--- src/rtl/div_pkg.sv ---
// Shared sizing and FSM state encoding for the sequential restoring divider.
package div_pkg;

  localparam int DIV_N = 8;

  function automatic int cnt_width(input int n);
    return $clog2(n + 1);
  endfunction

  localparam int CNT_W = cnt_width(DIV_N);

  typedef enum logic [2:0] {
    IDLE  = 3'd0,
    LOAD  = 3'd1,
    SHIFT = 3'd2,
    SUB   = 3'd3,
    FIX   = 3'd4,
    DONE  = 3'd5
  } div_state_e;

endpackage

--- src/rtl/div_controller.sv ---
// Divider control FSM: sequences capture, load, shift/subtract iterations,
// sign fix-up and the done pulse; emits one strobe per datapath action.
module div_controller
  import div_pkg::*;
(
  input  logic clk,
  input  logic rst_n,
  input  logic start,
  input  logic divisor_zero,
  input  logic t_neg,
  input  logic count_zero,
  output logic cap,
  output logic ld,
  output logic sft,
  output logic sub_ld,
  output logic dec,
  output logic fix,
  output logic busy,
  output logic done
);

  div_state_e state_q, state_d;

  // State register.
  always_ff @(posedge clk or negedge rst_n) begin
    if (!rst_n) begin
      state_q <= IDLE;
    end else begin
      state_q <= state_d;
    end
  end

  // Next-state and strobe decode.
  always_comb begin
    state_d = state_q;
    cap     = 1'b0;
    ld      = 1'b0;
    sft     = 1'b0;
    sub_ld  = 1'b0;
    dec     = 1'b0;
    fix     = 1'b0;
    busy    = (state_q != IDLE);
    done    = 1'b0;
    case (state_q)
      IDLE: begin
        if (start) begin
          cap     = 1'b1;
          state_d = LOAD;
        end else begin
          state_d = IDLE;
        end
      end
      // A zero divisor detours through FIX so both paths share its cycle;
      // FIX then leaves the divide-by-zero results written by LOAD intact.
      LOAD: begin
        ld      = 1'b1;
        state_d = divisor_zero ? FIX : SHIFT;
      end
      SHIFT: begin
        sft     = 1'b1;
        state_d = SUB;
      end
      SUB: begin
        dec     = 1'b1;
        sub_ld  = ~t_neg;
        state_d = count_zero ? FIX : SHIFT;
      end
      FIX: begin
        fix     = ~divisor_zero;
        state_d = DONE;
      end
      DONE: begin
        done    = 1'b1;
        state_d = IDLE;
      end
      default: begin
        state_d = IDLE;
      end
    endcase
  end

endmodule

--- src/rtl/seq_divider.sv ---
// Sequential signed restoring divider: magnitude A/Q/M datapath with a
// truncating sign fix-up, driven by div_controller.
module seq_divider
  import div_pkg::*;
#(
  parameter int N = DIV_N
) (
  input  logic         clk,
  input  logic         rst_n,
  input  logic         start,
  input  logic [N-1:0] dividend,
  input  logic [N-1:0] divisor,
  output logic [N-1:0] quotient,
  output logic [N-1:0] remainder,
  output logic         busy,
  output logic         done,
  output logic         div_by_zero
);

  localparam int            CW       = cnt_width(N);
  localparam logic [CW-1:0] CNT_INIT = CW'(N);
  localparam logic [CW-1:0] CNT_ONE  = {{(CW-1){1'b0}}, 1'b1};

  // Unsigned magnitude; the most negative value maps to 2^(N-1) exactly.
  function automatic logic [N-1:0] mag(input logic [N-1:0] x);
    mag = x[N-1] ? (-x) : x;
  endfunction

  logic [N-1:0]  dvd_q, dvd_d, dvs_q, dvs_d;
  logic [N:0]    a_q, a_d, m_q, m_d;
  logic [N-1:0]  qr_q, qr_d;
  logic [CW-1:0] cnt_q, cnt_d;
  logic          sgnq_q, sgnq_d, sgnr_q, sgnr_d;
  logic [N-1:0]  quo_q, quo_d, rem_q, rem_d;
  logic          dz_q, dz_d;

  logic [N:0] t_diff;
  logic       t_neg, divisor_zero, count_zero;
  logic       cap, ld, sft, sub_ld, dec, fix;

  assign t_diff       = a_q - m_q;
  assign t_neg        = t_diff[N];
  assign divisor_zero = (dvs_q == {N{1'b0}});
  assign count_zero   = (cnt_q == CNT_ONE);

  div_controller u_ctrl (
    .clk          (clk),
    .rst_n        (rst_n),
    .start        (start),
    .divisor_zero (divisor_zero),
    .t_neg        (t_neg),
    .count_zero   (count_zero),
    .cap          (cap),
    .ld           (ld),
    .sft          (sft),
    .sub_ld       (sub_ld),
    .dec          (dec),
    .fix          (fix),
    .busy         (busy),
    .done         (done)
  );

  // Datapath next-state; the strobes are one-hot per controller state.
  always_comb begin
    dvd_d  = dvd_q;
    dvs_d  = dvs_q;
    a_d    = a_q;
    m_d    = m_q;
    qr_d   = qr_q;
    cnt_d  = cnt_q;
    sgnq_d = sgnq_q;
    sgnr_d = sgnr_q;
    quo_d  = quo_q;
    rem_d  = rem_q;
    dz_d   = dz_q;
    if (cap) begin
      dvd_d = dividend;
      dvs_d = divisor;
    end else if (ld) begin
      a_d    = {(N+1){1'b0}};
      m_d    = {1'b0, mag(dvs_q)};
      qr_d   = mag(dvd_q);
      cnt_d  = CNT_INIT;
      sgnq_d = dvd_q[N-1] ^ dvs_q[N-1];
      sgnr_d = dvd_q[N-1];
      if (divisor_zero) begin
        quo_d = {N{1'b1}};
        rem_d = dvd_q;
        dz_d  = 1'b1;
      end else begin
        dz_d  = 1'b0;
      end
    end else if (sft) begin
      {a_d, qr_d} = {a_q, qr_q} << 1'b1;
    end else if (dec) begin
      if (sub_ld) begin
        a_d = t_diff;
      end else begin
        a_d = a_q;
      end
      qr_d[0] = ~t_neg;
      cnt_d   = cnt_q - CNT_ONE;
    end else if (fix) begin
      quo_d = sgnq_q ? (-qr_q) : qr_q;
      rem_d = sgnr_q ? (-a_q[N-1:0]) : a_q[N-1:0];
    end else begin
      cnt_d = cnt_q;
    end
  end

  // Datapath and result registers.
  always_ff @(posedge clk or negedge rst_n) begin
    if (!rst_n) begin
      dvd_q  <= {N{1'b0}};
      dvs_q  <= {N{1'b0}};
      a_q    <= {(N+1){1'b0}};
      m_q    <= {(N+1){1'b0}};
      qr_q   <= {N{1'b0}};
      cnt_q  <= {CW{1'b0}};
      sgnq_q <= 1'b0;
      sgnr_q <= 1'b0;
      quo_q  <= {N{1'b0}};
      rem_q  <= {N{1'b0}};
      dz_q   <= 1'b0;
    end else begin
      dvd_q  <= dvd_d;
      dvs_q  <= dvs_d;
      a_q    <= a_d;
      m_q    <= m_d;
      qr_q   <= qr_d;
      cnt_q  <= cnt_d;
      sgnq_q <= sgnq_d;
      sgnr_q <= sgnr_d;
      quo_q  <= quo_d;
      rem_q  <= rem_d;
      dz_q   <= dz_d;
    end
  end

  assign quotient    = quo_q;
  assign remainder   = rem_q;
  assign div_by_zero = dz_q;

endmodule

--- config.mk ---
export PLATFORM = asap7
export DESIGN_NAME = seq_divider
export DESIGN_NICKNAME = d
export VERILOG_FILES = /design/src/rtl/div_pkg.sv /design/src/rtl/div_controller.sv /design/src/rtl/seq_divider.sv
export SDC_FILE = /design/constraint.sdc
export NUM_CORES = 1
export LEC_CHECK = 0
export BUFFER_PORTS_ARGS = -buffer_cell BUFx3_ASAP7_75t_R
export CAP_MARGIN = 0
export CELL_PAD_IN_SITES_DETAIL_PLACEMENT = 0
export CELL_PAD_IN_SITES_GLOBAL_PLACEMENT = 1
export CORE_MARGIN = 0.5
export CORE_UTILIZATION = 45
export CORNER = TC
export DETAILED_ROUTE_END_ITERATION = 8
export GPL_TIMING_DRIVEN = 0
export MAX_ROUTING_LAYER = M5
export PLACE_DENSITY = 0.87
export SLEW_MARGIN = 15
export SYNTH_ARGS = -nofsm -noshare
export SYNTH_HDL_FRONTEND = slang
export SYNTH_SLANG_ARGS = --single-unit
--- constraint.sdc ---
# times in ps, capacitances in fF
create_clock -name clk -period 420 [get_ports clk]
set_input_delay 42 -clock clk [delete_from_list [all_inputs] [get_ports clk]]
set_output_delay 42 -clock clk [all_outputs]
set_load 1 [all_outputs]
Word-level counts from Yosys, hierarchy flattened
Cells that the tools add are included.
{ "word_totals": {"ff_bits": 67, "input_bits": 19, "out_inout_bits": 19, "word_cells": 84} }
{ "op_classes": {"add_sub_neg": 6, "n_eq_ne": 9, "n_mux": 38, "bitwise_logic": 4, "reduce_logical": 14} }
{ "op_table": {"columns": ["operator", "n"], "rows": [
  ["$mux W8", 15],
  ["$mux W9", 4],
  ["$neg A8 Y8", 4],
  ["$pmux W3 S5", 1],
  ["$mux W1", 12],
  ["$mux W4", 3],
  ["$reduce_bool A3 Y1", 3],
  ["$sub A9 B8 Y9", 1],
  ["$logic_not A8 Y1", 1],
  ["$mux W7", 1],
  ["$eq A3 B2 Y1 const B", 2],
  ["$eq A3 B3 Y1 const B", 2],
  ["$mux W3", 2],
  ["$reduce_and A2 Y1", 3],
  ["$reduce_and A3 Y1", 2],
  ["$reduce_bool A2 Y1", 3],
  ["$reduce_and A5 Y1", 1],
  ["$eq A4 B1 Y1 const B", 1],
  ["$ne A2 B2 Y1 const B", 2],
  ["$sub A4 B1 Y4 const B", 1],
  ["$eq A3 B1 Y1 const B", 1],
  ["$logic_not A3 Y1", 1],
  ["$not A1 Y1", 3],
  ["$ne A2 B1 Y1 const B", 1],
  ["$xor A1 B1 Y1", 1]
]} }

Longest topological paths before layout
Gate-level depths: netlist of the first run.
{ "logic_depth": {"depth_word": 7, "ltp_mapped": 10, "depth_no_buf": 10} }

Modules after synthesis
A second synthesis of the first run with hierarchy kept.
{ "hier_totals": {"hier_cells": 450, "hier_area_um2": 63.394} }
{ "modules_own_cells": {"columns": ["mod", "n_inst", "cells_each", "area_each_um2", "seq_area_each_um2"], "rows": [
  ["seq_divider", 1, 419, 59.661, 24.261],
  ["div_controller", 1, 31, 3.732, 1.137]
]} }

Least setup slack after synthesis of the first run
No wires, ideal clock.
{ "synth_path": {"path_type": "register -> register", "from": "register a_q[0]", "to": "register a_q[7]", "setup_time_ps": 7.8, "arrival_ps": 350.7, "required_time_ps": 412.2, "setup_slack_ps": 61.5, "stages_incl_launch_ff": 11, "path_buffers": 0, "synth_period_minus_slack_ps": 358.5, "cell_sequence": "DFFASRHQNx1 INVx1 NOR2x1 FAx1 INVx1 FAx1 MAJx2 MAJx2 OA211x2 OR4x1 AO31x2"} }
{ "synth_via": {"elab_chain_cells": 5, "word_cells_on_any_way": 9, "classes_between": "add/sub: 1; mux: 5; bitwise: 1; reduce/logical: 2"} }
{ "synth_lines": {"columns": ["item", "line", "rtl"], "rows": [
  ["start: declaration", "seq_divider.sv:30", "logic [N:0] a_q, a_d, m_q, m_d;"],
  ["start signal: assignment", "seq_divider.sv:116", "a_q <= {(N+1){1'b0}};"],
  ["$sub A9 B8 Y9 (*)", "seq_divider.sv:41", "assign t_diff = a_q - m_q;"],
  ["$mux W9 or $not A1 Y1 (tied branches)", "seq_divider.sv:96, div_controller.sv:65", null],
  ["$mux W9 or $mux W1 (tied branches)", "seq_divider.sv:95, div_controller.sv:44", null],
  ["$mux W9 or $reduce_bool A3 Y1 (tied branches)", null, null],
  ["$mux W9 or $reduce_and A3 Y1 (tied branches)", null, null]
]} }
Mark *: on every way between the ends. The rest lies on a longest branch, timed or not. The select of a mux whose other input is x is not followed.
A chain may end at the register's enable or synchronous reset.

Final worst setup path of the first run
Ends and elaborated chain as after synthesis.

==> report_table.html, run 1 <==
<table>
<tr><th>Metric</th><th>Value</th></tr>
<tr><th colspan="2">Yosys</th></tr>
<tr><td>Number of warning messages in the yosys log</td><td>1</td></tr>
<tr><td>Share of the synthesized area in the top cell type</td><td>41.9%</td></tr>
<tr><td>Synthesized cell area</td><td>60.6 um^2</td></tr>
<tr><td>Library cell with the largest summed area after synthesis</td><td>DFFASRHQNx1_ASAP7_75t_R</td></tr>
<tr><td>Average cell area after synthesis</td><td>0.142 um^2</td></tr>
<tr><td>Main area contributors after synthesis</td><td>DFFASRHQNx1_ASAP7_75t_R, AO21x1_ASAP7_75t_R, XNOR2x2_ASAP7_75t_R</td></tr>
<tr><td>Sequential-to-total area share from yosys stat</td><td>41.9%</td></tr>
<tr><td>Distinct cells, synth</td><td>38</td></tr>
<tr><td>Mapped Cells</td><td>428</td></tr>
<tr><td>Number of synthesized register bits</td><td>67</td></tr>
<tr><th colspan="2">Floorplanning</th></tr>
<tr><td>Die ar.</td><td>159 um^2</td></tr>
<tr><td>Starting density of the core</td><td>46.3%</td></tr>
<tr><td>Die boundary width</td><td>12.6 um</td></tr>
<tr><td>Area of the placeable core</td><td>131 um^2</td></tr>
<tr><td>Floorplan row count</td><td>42</td></tr>
<tr><td>Floorplan die height</td><td>12.6 um</td></tr>
<tr><td>IO Pins</td><td>38</td></tr>
<tr><th colspan="2">STA</th></tr>
<tr><td>Max Freq</td><td>2580 MHz</td></tr>
<tr><td>Post-route clock skew</td><td>4.25 ps</td></tr>
<tr><td>Hold violation count in the final report</td><td>0</td></tr>
<tr><td>Sum of negative setup slack</td><td>0 ps</td></tr>
<tr><td>Slew Limit Headroom</td><td>35.7%</td></tr>
<tr><td>Setup WS post-layout</td><td>32.0 ps</td></tr>
<tr><td>Smallest hold slack</td><td>7.47 ps</td></tr>
<tr><td>Setup repair after global routing missed its margin</td><td>false</td></tr>
<tr><td>Post-route minimum period</td><td>388 ps</td></tr>
<tr><td>Setup violators final</td><td>0</td></tr>
<tr><td>Least-Margin Pin Slew</td><td>206 ps</td></tr>
<tr><td>Final Cycle Share</td><td>92.4%</td></tr>
<tr><td>Max Transition Viols Final</td><td>0</td></tr>
<tr><th colspan="2">Routing</th></tr>
<tr><td>Via count</td><td>4184</td></tr>
<tr><td>Average detailed-routed wire length per instance</td><td>1.77 um</td></tr>
<tr><td>Detailed router's first-iteration violation count</td><td>101</td></tr>
<tr><td>Detailed-routing iteration count for the pre-antenna-repair pass</td><td>4</td></tr>
<tr><td>Count of antenna-violating nets left after detailed routing</td><td>0</td></tr>
<tr><td>Detailed-routed wire length on M3</td><td>572 um</td></tr>
<tr><td>Wire length on M4</td><td>101 um</td></tr>
<tr><td>Post-detailed-route DRC marker count</td><td>0</td></tr>
<tr><td>Per-cell via count in the routed design</td><td>6.49</td></tr>
<tr><td>Wirelength, routed</td><td>1140 um</td></tr>
<tr><td>M2 WL</td><td>445 um</td></tr>
<tr><th colspan="2">Power and ir drop</th></tr>
<tr><td>Peak supply drop</td><td>0.00467 V</td></tr>
<tr><td>Power density of the placed cells</td><td>19300 mW/mm^2</td></tr>
<tr><td>Leakage</td><td>49.9 nW</td></tr>
<tr><th colspan="2">Layout</th></tr>
<tr><td>Ant. Diodes</td><td>0</td></tr>
<tr><td>Final core area utilization</td><td>54.9%</td></tr>
<tr><td>Share of layout cells above drive strength 1</td><td>35.8%</td></tr>
<tr><td>Signed area change from the synthesized netlist to the final layout</td><td>18.6%</td></tr>
<tr><td>Fin nets</td><td>578</td></tr>
<tr><td>Final Instance Area</td><td>71.9 um^2</td></tr>
<tr><td>Fill cell instance count of the final layout</td><td>720</td></tr>
<tr><th colspan="2">Worst setup path</th></tr>
<tr><td>Slowest CP cell</td><td>DFFASRHQNx1_ASAP7_75t_R</td></tr>
<tr><td>Category of the critical setup timing path</td><td>reg -&gt; reg</td></tr>
<tr><td>Type of element capturing the critical path</td><td>flop</td></tr>
<tr><td>Endpoint of the worst-slack reg-to-reg timing path</td><td>a_q[7]</td></tr>
<tr><td>Crit Reg-Reg Startpoint</td><td>a_q[0]</td></tr>
<tr><td>Critical path cell sequence</td><td>INVx1 -&gt; NOR2x1 -&gt; FAx1 -&gt; INVx1 -&gt; FAx1 -&gt; MAJx2 -&gt; MAJx2 -&gt; OA211x2 -&gt; OR4x1 -&gt; AO31x2</td></tr>
<tr><td>Crit-path max cell delay</td><td>77 ps</td></tr>
<tr><td>Worst setup SP type</td><td>flop</td></tr>
<tr><td>R2R Setup Slk</td><td>32 ps</td></tr>
<tr><td>Worst EP arrival</td><td>445 ps</td></tr>
<tr><td>Worst Path Max Fanout</td><td>6</td></tr>
<tr><td>Required time reported for the critical path endpoint</td><td>477 ps</td></tr>
<tr><td>Depth of the worst register-to-register path</td><td>10</td></tr>
<tr><th colspan="2">Clock network</th></tr>
<tr><td>Clock latency on the worst-skew pair</td><td>63 ps</td></tr>
<tr><td>Cts bufs inserted</td><td>9</td></tr>
<tr><td>Post-CTS Setup Repair Bufs</td><td>0</td></tr>
<tr><td>Clock net sink count</td><td>67</td></tr>
<tr><td>Count of H-tree levels built during CTS</td><td>3</td></tr>
<tr><td>Clock input transition at the sequential cells of the worst setup and hold paths</td><td>21 ps</td></tr>
<tr><td>Total of cells resized after clock tree synthesis</td><td>0</td></tr>
<tr><td>TritonCTS clock tree</td><td>built</td></tr>
<tr><td>Master cell of the clock root buffer</td><td>BUFx4_ASAP7_75t_R</td></tr>
<tr><td>Worst-case clock buffer depth</td><td>2</td></tr>
<tr><td>Count of hold-fix buffers inserted at cts</td><td>15</td></tr>
<tr><th colspan="2">Hold path</th></tr>
<tr><td>Hold Path Depth</td><td>4</td></tr>
<tr><td>Endpoint, Worst Hold</td><td>dvd_q[1]</td></tr>
<tr><td>Worst min path class</td><td>in -&gt; reg</td></tr>
<tr><td>Hold path startpoint</td><td>dividend[1]</td></tr>
<tr><th colspan="2">Flow run</th></tr>
<tr><td>Max capacitance violation total</td><td>0</td></tr>
<tr><th colspan="2">Placement</th></tr>
<tr><td>Final estimated routing congestion in global placement</td><td>0.634</td></tr>
<tr><td>Number of port buffers</td><td>37</td></tr>
<tr><td>Estimated wirelength of the detail-placed design</td><td>863 um</td></tr>
<tr><td>Placed instance area</td><td>69.2 um^2</td></tr>
<tr><td>Setup slack after placement</td><td>39.4 ps</td></tr>
<tr><th colspan="2">GRT</th></tr>
<tr><td>Global-route wire length before repair</td><td>1900 um</td></tr>
<tr><td>Total overflow reported by the global router</td><td>0</td></tr>
<tr><td>Largest net degree at the start of global routing</td><td>68</td></tr>
<tr><td>Vias in the first global route</td><td>3956</td></tr>
<tr><td>Global routing usage summed across all routing layers</td><td>12.1%</td></tr>
<tr><th colspan="2">Outcome</th></tr>
<tr><td>Status</td><td>finished clean</td></tr>
</table>
==> registers in the layout (all words and copies together) (netlist names) <==
signal / count
a_q: 9
quotient: 8
remainder: 8
dvd_q: 8
u_ctrl.state_q: 3
sgnr_q: 1
dvs_q: 8
m_q: 8
div_by_zero: 1
sgnq_q: 1
qr_q: 8
cnt_q: 4
==> cells in the mapped netlist <==
master	n
AO22x2_ASAP7_75t_R	1
OR4x1_ASAP7_75t_R	4
BUFx2_ASAP7_75t_R	22
XNOR2x1_ASAP7_75t_R	1
MAJx2_ASAP7_75t_R	5
OA211x2_ASAP7_75t_R	17
AO21x2_ASAP7_75t_R	3
AO31x2_ASAP7_75t_R	1
BUFx6f_ASAP7_75t_R	3
DFFASRHQNx1_ASAP7_75t_R	67
AOI21x1_ASAP7_75t_R	16
NAND2x1_ASAP7_75t_R	17
AO211x2_ASAP7_75t_R	2
NOR2x1_ASAP7_75t_R	26
AOI22x1_ASAP7_75t_R	2
AND3x2_ASAP7_75t_R	1
OAI22x1_ASAP7_75t_R	5
XNOR2x2_ASAP7_75t_R	24
INVx1_ASAP7_75t_R	47
INVx2_ASAP7_75t_R	2
TIEHIx1_ASAP7_75t_R	1
OR3x1_ASAP7_75t_R	15
AO21x1_ASAP7_75t_R	51
AND5x1_ASAP7_75t_R	2
AND4x1_ASAP7_75t_R	3
AND5x2_ASAP7_75t_R	1
OAI21x1_ASAP7_75t_R	11
XOR2x2_ASAP7_75t_R	8
OR2x2_ASAP7_75t_R	2
AND2x2_ASAP7_75t_R	23
OA22x2_ASAP7_75t_R	1
BUFx4f_ASAP7_75t_R	1
AND4x2_ASAP7_75t_R	1
FAx1_ASAP7_75t_R	2
AO32x1_ASAP7_75t_R	3
BUFx5_ASAP7_75t_R	1
OA21x2_ASAP7_75t_R	15
AND3x1_ASAP7_75t_R	21
==> kinds of logic after synthesis <==
kind of cell / after synthesis / share of synthesized area [%]
other: 1 / 0.0722
buffers and inverters: 76 / 7.34
flip-flops: 67 / 41.9
AND/OR/NAND/NOR: 116 / 17.4
AO/OA/AOI/OAI: 128 / 22.8
XOR/XNOR: 33 / 8.76
adder cells (fa/ha/maj): 7 / 1.76
==> worst max-delay path by stage <==
stage / cells after the start / from / to / slack [ps]
CTS: 10 / a_q[0] / a_q[7] / 35
finish: 10 / a_q[0] / a_q[7] / 32
global placement: 10 / a_q[0] / a_q[7] / 41
floorplan: 10 / a_q[0] / a_q[7] / 61
global route: 10 / a_q[0] / a_q[7] / 25
detailed placement: 10 / a_q[0] / a_q[7] / 39
==> worst max-delay path, delay by kind of cell (launching register included) <==
| kind | cells | cell delay (ps) |
|---|---|---|
| adder cells (fa/ha/maj) | 4 | 124 |
| flip-flops | 1 | 77 |
| AND/OR/NAND/NOR | 2 | 65 |
| AO/OA/AOI/OAI | 2 | 61 |
| buffers and inverters | 2 | 54 |
==> report_power, final <==
part / leakage (nW) / switching [mW] / internal, mW
combinational: 36.7 / 0.380 / 0.470
clock: 1.97 / 0.0631 / 0.0661
sequential: 11.3 / 0.0989 / 0.312
==> placed cells by master, fill, tap and decap left out, types with 4 or more instances in the layout <==
cell type                count
AOI21x1_ASAP7_75t_R         16
OAI22x1_ASAP7_75t_R          5
TIEHIx1_ASAP7_75t_R         67
NOR2x1_ASAP7_75t_R          26
MAJx2_ASAP7_75t_R            5
INVx1_ASAP7_75t_R           47
AND2x2_ASAP7_75t_R          23
BUFx4_ASAP7_75t_R            9
BUFx3_ASAP7_75t_R           37
BUFx2_ASAP7_75t_R           40
OR4x1_ASAP7_75t_R            4
AO21x1_ASAP7_75t_R          51
OA21x2_ASAP7_75t_R          15
XOR2x2_ASAP7_75t_R           8
XNOR2x2_ASAP7_75t_R         24
DFFASRHQNx1_ASAP7_75t_R     67
OA211x2_ASAP7_75t_R         17
NAND2x1_ASAP7_75t_R         17
OAI21x1_ASAP7_75t_R         11
AND3x1_ASAP7_75t_R          21
OR3x1_ASAP7_75t_R           15
==> area by class of cell <==
cell class,instances,area (um^2),area share [%]
plain buffers,27,2.27,3.16
clock inverters,1,0.0729,0.101
well taps,84,2.45,3.41
multi-input cells,284,30.7,42.7
inverters,49,2.17,3.02
flip-flops and latches,67,25.4,35.3
tie cells,67,2.93,4.08
clock buffers,14,1.55,2.15
repair buffers,52,4.33,6.02
==> per-stage QoR <==
stage               total power [mW]  std cells
floorplan                       1.14        494
global placement                1.25        615
detailed placement              1.26        615
CTS                             1.39        645
global route                    1.45        645
finish                          1.39        645
==> layer usage <==
metal / vias to the layer above / GRT usage, % / part of all wire [%]
M1: 1625 / - / -
M2: 2314 / 21.6 / 39
M3: 220 / 18.8 / 50
M4: 25 / 2.88 / 8.9
M5: 0 / 2.39 / 1.8
M6: 0 / - / 0
M7: - / - / 0
No activity file was read; power rests on OpenSTA's default activity.
==> run 2, diff against run 1 <==
--- a/config.mk
+++ b/config.mk
@@ -15,7 +15,7 @@
 export DETAILED_ROUTE_END_ITERATION = 8
 export GPL_TIMING_DRIVEN = 0
 export MAX_ROUTING_LAYER = M5
-export PLACE_DENSITY = 0.87
+export PLACE_DENSITY = 0.76
 export SLEW_MARGIN = 15
 export SYNTH_ARGS = -nofsm -noshare
 export SYNTH_HDL_FRONTEND = slang
==> report_table.html, run 2 (synthesized netlist as in run 1, its figures left out) <==
<table>
<tr><th>Metric</th><th>Value</th></tr>
<tr><th colspan="2">Routing</th></tr>
<tr><td>Detailed router's first-iteration violation count</td><td>68</td></tr>
<tr><td>Detailed-routing iteration count for the pre-antenna-repair pass</td><td>4</td></tr>
<tr><td>Count of antenna-violating nets left after detailed routing</td><td>0</td></tr>
<tr><td>Per-cell via count in the routed design</td><td>6.36</td></tr>
<tr><td>Wire length on M4</td><td>68 um</td></tr>
<tr><td>Detailed-routed wire length on M3</td><td>565 um</td></tr>
<tr><td>Post-detailed-route DRC marker count</td><td>0</td></tr>
<tr><td>Average detailed-routed wire length per instance</td><td>1.77 um</td></tr>
<tr><td>M2 WL</td><td>485 um</td></tr>
<tr><td>Via count</td><td>4109</td></tr>
<tr><td>Wirelength, routed</td><td>1140 um</td></tr>
<tr><th colspan="2">Clock network</th></tr>
<tr><td>Clock net sink count</td><td>67</td></tr>
<tr><td>Clock latency on the worst-skew pair</td><td>62 ps</td></tr>
<tr><td>TritonCTS clock tree</td><td>built</td></tr>
<tr><td>Worst-case clock buffer depth</td><td>2</td></tr>
<tr><td>Count of H-tree levels built during CTS</td><td>3</td></tr>
<tr><td>Post-CTS Setup Repair Bufs</td><td>0</td></tr>
<tr><td>Clock input transition at the sequential cells of the worst setup and hold paths</td><td>21 ps</td></tr>
<tr><td>Master cell of the clock root buffer</td><td>BUFx4_ASAP7_75t_R</td></tr>
<tr><td>Cts bufs inserted</td><td>9</td></tr>
<tr><th colspan="2">Layout</th></tr>
<tr><td>Biggest register</td><td>a_q</td></tr>
<tr><td>Ant. Diodes</td><td>0</td></tr>
<tr><td>Final Instance Area</td><td>72.2 um^2</td></tr>
<tr><td>Final core area utilization</td><td>55.1%</td></tr>
<tr><td>Signed area change from the synthesized netlist to the final layout</td><td>19.1%</td></tr>
<tr><td>Share of layout cells above drive strength 1</td><td>35.9%</td></tr>
<tr><td>Final cell count without fillers</td><td>646</td></tr>
<tr><td>Area of the multi-input gates</td><td>30.7 um^2</td></tr>
<tr><td>Most used cells in the layout excluding fill and tap cells</td><td>DFFASRHQNx1_ASAP7_75t_R, TIEHIx1_ASAP7_75t_R, AO21x1_ASAP7_75t_R, INVx1_ASAP7_75t_R, BUFx2_ASAP7_75t_R</td></tr>
<tr><td>Fill cell instance count of the final layout</td><td>720</td></tr>
<tr><td>Largest register FFs</td><td>9</td></tr>
<tr><td>Fin nets</td><td>578</td></tr>
<tr><td>Register area</td><td>25.4 um^2</td></tr>
<tr><th colspan="2">Worst setup path</th></tr>
<tr><td>Critical Path End</td><td>a_q[7]</td></tr>
<tr><td>Worst setup SP type</td><td>flop</td></tr>
<tr><td>Type of element capturing the critical path</td><td>flop</td></tr>
<tr><td>Worst EP arrival</td><td>447 ps</td></tr>
<tr><td>Required time reported for the critical path endpoint</td><td>478 ps</td></tr>
<tr><td>Critical path startpoint</td><td>a_q[0]</td></tr>
<tr><td>Endpoint of the worst-slack reg-to-reg timing path</td><td>a_q[7]</td></tr>
<tr><td>Depth of the worst register-to-register path</td><td>10</td></tr>
<tr><td>Worst Path Max Fanout</td><td>6</td></tr>
<tr><td>Category of the critical setup timing path</td><td>reg -&gt; reg</td></tr>
<tr><td>R2R Setup Slk</td><td>31 ps</td></tr>
<tr><td>Crit Reg-Reg Startpoint</td><td>a_q[0]</td></tr>
<tr><th colspan="2">STA</th></tr>
<tr><td>Post-route clock skew</td><td>3.46 ps</td></tr>
<tr><td>Setup WS post-layout</td><td>31.3 ps</td></tr>
<tr><td>Setup violators final</td><td>0</td></tr>
<tr><td>Hold violation count in the final report</td><td>0</td></tr>
<tr><td>Smallest hold slack</td><td>5.20 ps</td></tr>
<tr><td>Least-Margin Pin Slew</td><td>222 ps</td></tr>
<tr><td>Post-route minimum period</td><td>389 ps</td></tr>
<tr><td>Max Freq</td><td>2570 MHz</td></tr>
<tr><td>Setup repair after global routing missed its margin</td><td>false</td></tr>
<tr><td>Sum of negative setup slack</td><td>0 ps</td></tr>
<tr><td>Slew Limit Headroom</td><td>30.5%</td></tr>
<tr><td>Max Transition Viols Final</td><td>0</td></tr>
<tr><td>Final Cycle Share</td><td>92.6%</td></tr>
<tr><th colspan="2">Placement</th></tr>
<tr><td>Number of port buffers</td><td>37</td></tr>
<tr><td>Estimated wirelength of the detail-placed design</td><td>864 um</td></tr>
<tr><td>Final estimated routing congestion in global placement</td><td>0.590</td></tr>
<tr><td>Setup slack after placement</td><td>37.7 ps</td></tr>
<tr><td>Number of placed instances with taps included</td><td>615</td></tr>
<tr><td>Placed instance area</td><td>69.2 um^2</td></tr>
<tr><th colspan="2">GRT</th></tr>
<tr><td>Vias in the first global route</td><td>3758</td></tr>
<tr><td>Global-route wire length before repair</td><td>1890 um</td></tr>
<tr><td>Total overflow reported by the global router</td><td>0</td></tr>
<tr><td>Global routing usage summed across all routing layers</td><td>12.2%</td></tr>
<tr><td>Largest net degree at the start of global routing</td><td>68</td></tr>
<tr><th colspan="2">Floorplanning</th></tr>
<tr><td>Die boundary width</td><td>12.6 um</td></tr>
<tr><td>Starting density of the core</td><td>46.3%</td></tr>
<tr><td>Floorplan row count</td><td>42</td></tr>
<tr><td>Die ar.</td><td>159 um^2</td></tr>
<tr><td>IO Pins</td><td>38</td></tr>
<tr><td>Floorplan die height</td><td>12.6 um</td></tr>
<tr><td>Area of the placeable core</td><td>131 um^2</td></tr>
<tr><th colspan="2">Hold path</th></tr>
<tr><td>Worst min path class</td><td>in -&gt; async</td></tr>
<tr><th colspan="2">Flow run</th></tr>
<tr><td>Max capacitance violation total</td><td>0</td></tr>
<tr><th colspan="2">Power and ir drop</th></tr>
<tr><td>Peak supply drop</td><td>0.00566 V</td></tr>
<tr><td>Leakage</td><td>50.3 nW</td></tr>
<tr><td>Power after layout</td><td>1.41 mW</td></tr>
<tr><td>Power density of the placed cells</td><td>19500 mW/mm^2</td></tr>
<tr><th colspan="2">Outcome</th></tr>
<tr><td>Status</td><td>finished clean</td></tr>
</table>
==> run 2: changes by cell type in the layout (fill, tap and decap cells not counted) <==
cell,before,now
INVx3_ASAP7_75t_R,1,0
BUFx8_ASAP7_75t_R,0,2
==> run 2: layout make-up <==
| class | count | area share, % |
|---|---|---|
| Buffer | 27 | 3.15 |
| Clock buffer | 16 | 2.63 |
| Inverter | 49 | 3.01 |
| Multi-Input combinational cell | 284 | 42.6 |
| Sequential cell | 67 | 35.2 |
| Tap cell | 84 | 3.39 |
| Tie cell | 67 | 4.06 |
| Timing Repair Buffer | 52 | 6.00 |
==> run 2: worst min path at each step <==
stage | to | cells after the start | from
final | dvd_q[0] | 1 | rst_n
after global routing | dvd_q[1] | 4 | dividend[1]
after CTS | dvd_q[1] | 4 | dividend[1]
after detailed placement | remainder[2] | 1 | remainder[2]
after global placement | remainder[2] | 1 | remainder[2]
after floorplan | a_q[0] | 0 | rst_n
==> run 2: worst max-delay path: stages, from the launching register on <==
cell and delay (ps):
DFFASRHQNx1_ASAP7_75t_R 77, INVx1_ASAP7_75t_R 31, NOR2x1_ASAP7_75t_R 24, FAx1_ASAP7_75t_R 30, INVx1_ASAP7_75t_R 23, FAx1_ASAP7_75t_R 28
MAJx2_ASAP7_75t_R 37, MAJx2_ASAP7_75t_R 30, OA211x2_ASAP7_75t_R 41, OR4x1_ASAP7_75t_R 41, AO31x2_ASAP7_75t_R 21
==> run 2: what timing repair did <==
item,CTS,global route
hold endpoints to repair,15,0
gates resized for setup,0,0
hold buffers,15,0
==> run 2: metal layers <==
metal	vias up	global-route usage, %	share of wire [%]
M4	25	1.99	5.9
M7	-	-	0
M2	2286	22.8	42
M5	0	3.04	2.1
M1	1625	-	-
M6	0	-	0
M3	173	18.3	49
==> run 2: report_power, final <==
| group | total, mW | internal [mW] | switching [mW] | leakage (nW) |
|---|---|---|---|---|
| Combinational | 0.850 | 0.470 | 0.380 | 36.7 |
| Sequential | 0.410 | 0.312 | 0.0978 | 11.3 |
| Clock | 0.145 | 0.0809 | 0.0645 | 2.37 |
| Total | 1.41 | 0.864 | 0.542 | 50.3 |
==> run 3, diff against run 2 <==
--- a/config.mk
+++ b/config.mk
@@ -5,7 +5,7 @@
 export SDC_FILE = /design/constraint.sdc
 export NUM_CORES = 1
 export LEC_CHECK = 0
-export BUFFER_PORTS_ARGS = -buffer_cell BUFx3_ASAP7_75t_R
+export BUFFER_PORTS_ARGS = -buffer_cell BUFx2_ASAP7_75t_R
 export CAP_MARGIN = 0
 export CELL_PAD_IN_SITES_DETAIL_PLACEMENT = 0
 export CELL_PAD_IN_SITES_GLOBAL_PLACEMENT = 1
==> report_table.html, run 3 (synthesized netlist as in run 1, its figures left out) <==
<table>
<tr><th>Metric</th><th>Value</th></tr>
<tr><th colspan="2">Outcome</th></tr>
<tr><td>Status</td><td>complete, but fails checks</td></tr>
<tr><td>Failing checks</td><td>hold timing</td></tr>
<tr><th colspan="2">Floorplanning</th></tr>
<tr><td>Floorplan row count</td><td>42</td></tr>
<tr><td>IO Pins</td><td>38</td></tr>
<tr><td>Starting density of the core</td><td>46.3%</td></tr>
<tr><td>Area of the placeable core</td><td>131 um^2</td></tr>
<tr><td>Die ar.</td><td>159 um^2</td></tr>
<tr><td>Die boundary width</td><td>12.6 um</td></tr>
<tr><td>Floorplan die height</td><td>12.6 um</td></tr>
<tr><th colspan="2">Routing</th></tr>
<tr><td>Wirelength, routed</td><td>1180 um</td></tr>
<tr><td>M2 WL</td><td>475 um</td></tr>
<tr><td>Per-cell via count in the routed design</td><td>6.58</td></tr>
<tr><td>Via count</td><td>4243</td></tr>
<tr><td>Detailed router's first-iteration violation count</td><td>118</td></tr>
<tr><td>Average detailed-routed wire length per instance</td><td>1.82 um</td></tr>
<tr><td>Detailed-routed wire length on M3</td><td>594 um</td></tr>
<tr><td>Count of antenna-violating nets left after detailed routing</td><td>0</td></tr>
<tr><td>Wire length on M4</td><td>83 um</td></tr>
<tr><td>Post-detailed-route DRC marker count</td><td>0</td></tr>
<tr><td>Detailed-routing iteration count for the pre-antenna-repair pass</td><td>3</td></tr>
<tr><th colspan="2">Layout</th></tr>
<tr><td>Fin nets</td><td>578</td></tr>
<tr><td>Signed area change from the synthesized netlist to the final layout</td><td>18.3%</td></tr>
<tr><td>Biggest register</td><td>a_q</td></tr>
<tr><td>Most used cells in the layout excluding fill and tap cells</td><td>BUFx2_ASAP7_75t_R, DFFASRHQNx1_ASAP7_75t_R, TIEHIx1_ASAP7_75t_R, AO21x1_ASAP7_75t_R, INVx1_ASAP7_75t_R</td></tr>
<tr><td>Ant. Diodes</td><td>0</td></tr>
<tr><td>Fill cell instance count of the final layout</td><td>743</td></tr>
<tr><td>Share of layout cells above drive strength 1</td><td>35.8%</td></tr>
<tr><td>Commonest non-fill, non-tap cell in the layout</td><td>BUFx2_ASAP7_75t_R</td></tr>
<tr><td>Final core area utilization</td><td>54.7%</td></tr>
<tr><td>Largest register FFs</td><td>9</td></tr>
<tr><th colspan="2">Worst setup path</th></tr>
<tr><td>Endpoint of the worst-slack reg-to-reg timing path</td><td>a_q[7]</td></tr>
<tr><td>R2R Setup Slk</td><td>30 ps</td></tr>
<tr><td>Type of element capturing the critical path</td><td>flop</td></tr>
<tr><td>Required time reported for the critical path endpoint</td><td>479 ps</td></tr>
<tr><td>Crit-path max cell delay</td><td>78 ps</td></tr>
<tr><td>Slowest CP cell</td><td>DFFASRHQNx1_ASAP7_75t_R</td></tr>
<tr><td>Crit Reg-Reg Startpoint</td><td>a_q[0]</td></tr>
<tr><td>Critical path cell sequence</td><td>INVx1 -&gt; NOR2x1 -&gt; FAx1 -&gt; INVx1 -&gt; FAx1 -&gt; MAJx2 -&gt; MAJx2 -&gt; OA211x2 -&gt; OR4x1 -&gt; AO31x2</td></tr>
<tr><td>Depth of the worst register-to-register path</td><td>10</td></tr>
<tr><td>Worst EP arrival</td><td>449 ps</td></tr>
<tr><td>Category of the critical setup timing path</td><td>reg -&gt; reg</td></tr>
<tr><td>Worst setup SP type</td><td>flop</td></tr>
<tr><td>Worst Path Max Fanout</td><td>6</td></tr>
<tr><th colspan="2">STA</th></tr>
<tr><td>Post-route minimum period</td><td>390 ps</td></tr>
<tr><td>Slew Limit Headroom</td><td>18.1%</td></tr>
<tr><td>Max Freq</td><td>2560 MHz</td></tr>
<tr><td>Hold violation count in the final report</td><td>8</td></tr>
<tr><td>Setup violators final</td><td>0</td></tr>
<tr><td>Max Transition Viols Final</td><td>0</td></tr>
<tr><td>Smallest hold slack</td><td>-9.00 ps</td></tr>
<tr><td>Least-Margin Pin Slew</td><td>262 ps</td></tr>
<tr><td>Final Cycle Share</td><td>92.9%</td></tr>
<tr><td>Post-route clock skew</td><td>3.86 ps</td></tr>
<tr><td>Setup repair after global routing missed its margin</td><td>false</td></tr>
<tr><td>Sum of negative setup slack</td><td>0 ps</td></tr>
<tr><th colspan="2">GRT</th></tr>
<tr><td>Vias in the first global route</td><td>3867</td></tr>
<tr><td>Global routing usage summed across all routing layers</td><td>12.4%</td></tr>
<tr><td>Largest net degree at the start of global routing</td><td>68</td></tr>
<tr><td>Global-route wire length before repair</td><td>1900 um</td></tr>
<tr><td>Total overflow reported by the global router</td><td>0</td></tr>
<tr><th colspan="2">Clock network</th></tr>
<tr><td>Clock net sink count</td><td>67</td></tr>
<tr><td>Total of cells resized after clock tree synthesis</td><td>0</td></tr>
<tr><td>TritonCTS clock tree</td><td>built</td></tr>
<tr><td>Master cell of the clock root buffer</td><td>BUFx4_ASAP7_75t_R</td></tr>
<tr><td>Clock latency on the worst-skew pair</td><td>63 ps</td></tr>
<tr><td>Clock input transition at the sequential cells of the worst setup and hold paths</td><td>21 ps</td></tr>
<tr><td>Cts bufs inserted</td><td>9</td></tr>
<tr><td>Worst-case clock buffer depth</td><td>2</td></tr>
<tr><td>Count of H-tree levels built during CTS</td><td>3</td></tr>
<tr><th colspan="2">Power and ir drop</th></tr>
<tr><td>Net switching power</td><td>544 uW</td></tr>
<tr><td>Internal cell power</td><td>858 uW</td></tr>
<tr><td>Share of power burned in combinational logic</td><td>60.1%</td></tr>
<tr><td>Power density of the placed cells</td><td>19600 mW/mm^2</td></tr>
<tr><td>Leakage</td><td>48.9 nW</td></tr>
<tr><td>Sequential power share</td><td>29.3%</td></tr>
<tr><td>Clk pwr share</td><td>10.6%</td></tr>
<tr><td>Net Sw Frac</td><td>38.8%</td></tr>
<tr><td>Peak supply drop</td><td>0.00588 V</td></tr>
<tr><th colspan="2">Placement</th></tr>
<tr><td>Final estimated routing congestion in global placement</td><td>0.596</td></tr>
<tr><td>Estimated wirelength of the detail-placed design</td><td>870 um</td></tr>
<tr><td>Number of port buffers</td><td>37</td></tr>
<tr><th colspan="2">Flow run</th></tr>
<tr><td>Max capacitance violation total</td><td>0</td></tr>
<tr><th colspan="2">Hold path</th></tr>
<tr><td>Worst min path class</td><td>in -&gt; async</td></tr>
</table>
==> run 3: per-layer routing <==
layer | share of wire (%) | GRT usage [%] | vias up
M3 | 51 | 19.1 | 210
M1 | - | - | 1625
M4 | 7.1 | 2.11 | 21
M6 | 0 | - | 0
M2 | 40 | 22.6 | 2387
M5 | 1.8 | 2.81 | 0
M7 | 0 | - | -
==> run 3: worst max-delay path by stage <==
| stage | from | endpoint | slack (ps) |
|---|---|---|---|
| 2_1_floorplan | a_q[0] | a_q[7] | 61 |
| 3_3_place_gp | a_q[0] | a_q[7] | 39 |
| 3_5_place_dp | a_q[0] | a_q[7] | 35 |
| 4_1_cts | a_q[0] | a_q[7] | 32 |
| 5_1_grt | a_q[0] | a_q[7] | 17 |
| 6_report | a_q[0] | a_q[7] | 30 |
==> run 3: timing repair <==
item,4_1_cts,5_1_grt
hold buffers,15,0
setup buffers,0,0
endpoints found under the hold margin,15,0
==> run 3: per-stage QoR <==
step	total power, mW	std cells	instance area [um^2]	worst slack (ps)
global route	1.46	645	71.7	16.6
global placement	1.25	615	68.6	39.0
detailed placement	1.26	615	68.7	35.3
floorplan	1.14	494	63.5	61.5
finish	1.40	645	71.7	29.7
CTS	1.41	645	71.7	32.1
==> run 3: power groups by stage <==
stage               clock network (mW)  registers (mW)  logic [mW]
finish                           0.149           0.410       0.842
global route                     0.157           0.419       0.883
CTS                              0.151           0.411       0.844
detailed placement                   0           0.417       0.839
global placement                     0           0.416       0.833
floorplan                            0           0.401       0.743
==> run 3: critical path: cells and delay by family, from the launching register on <==
family	cells	cell delay (ps)
compound gates	2	62
fa+ha+maj	4	125
buf+inv	2	54
flops	1	78
simple gates	2	65
==> run 3: cell type report <==
cell class | count | area, um^2 | share of cell area, %
inverter | 49 | 2.17 | 3.03
timing repair buffer | 52 | 3.81 | 5.31
multi-input combinational | 284 | 30.7 | 42.9
buffer | 27 | 2.27 | 3.17
tie | 67 | 2.93 | 4.09
sequential | 67 | 25.4 | 35.4
clock buffer | 15 | 1.92 | 2.69
tap | 84 | 2.45 | 3.42
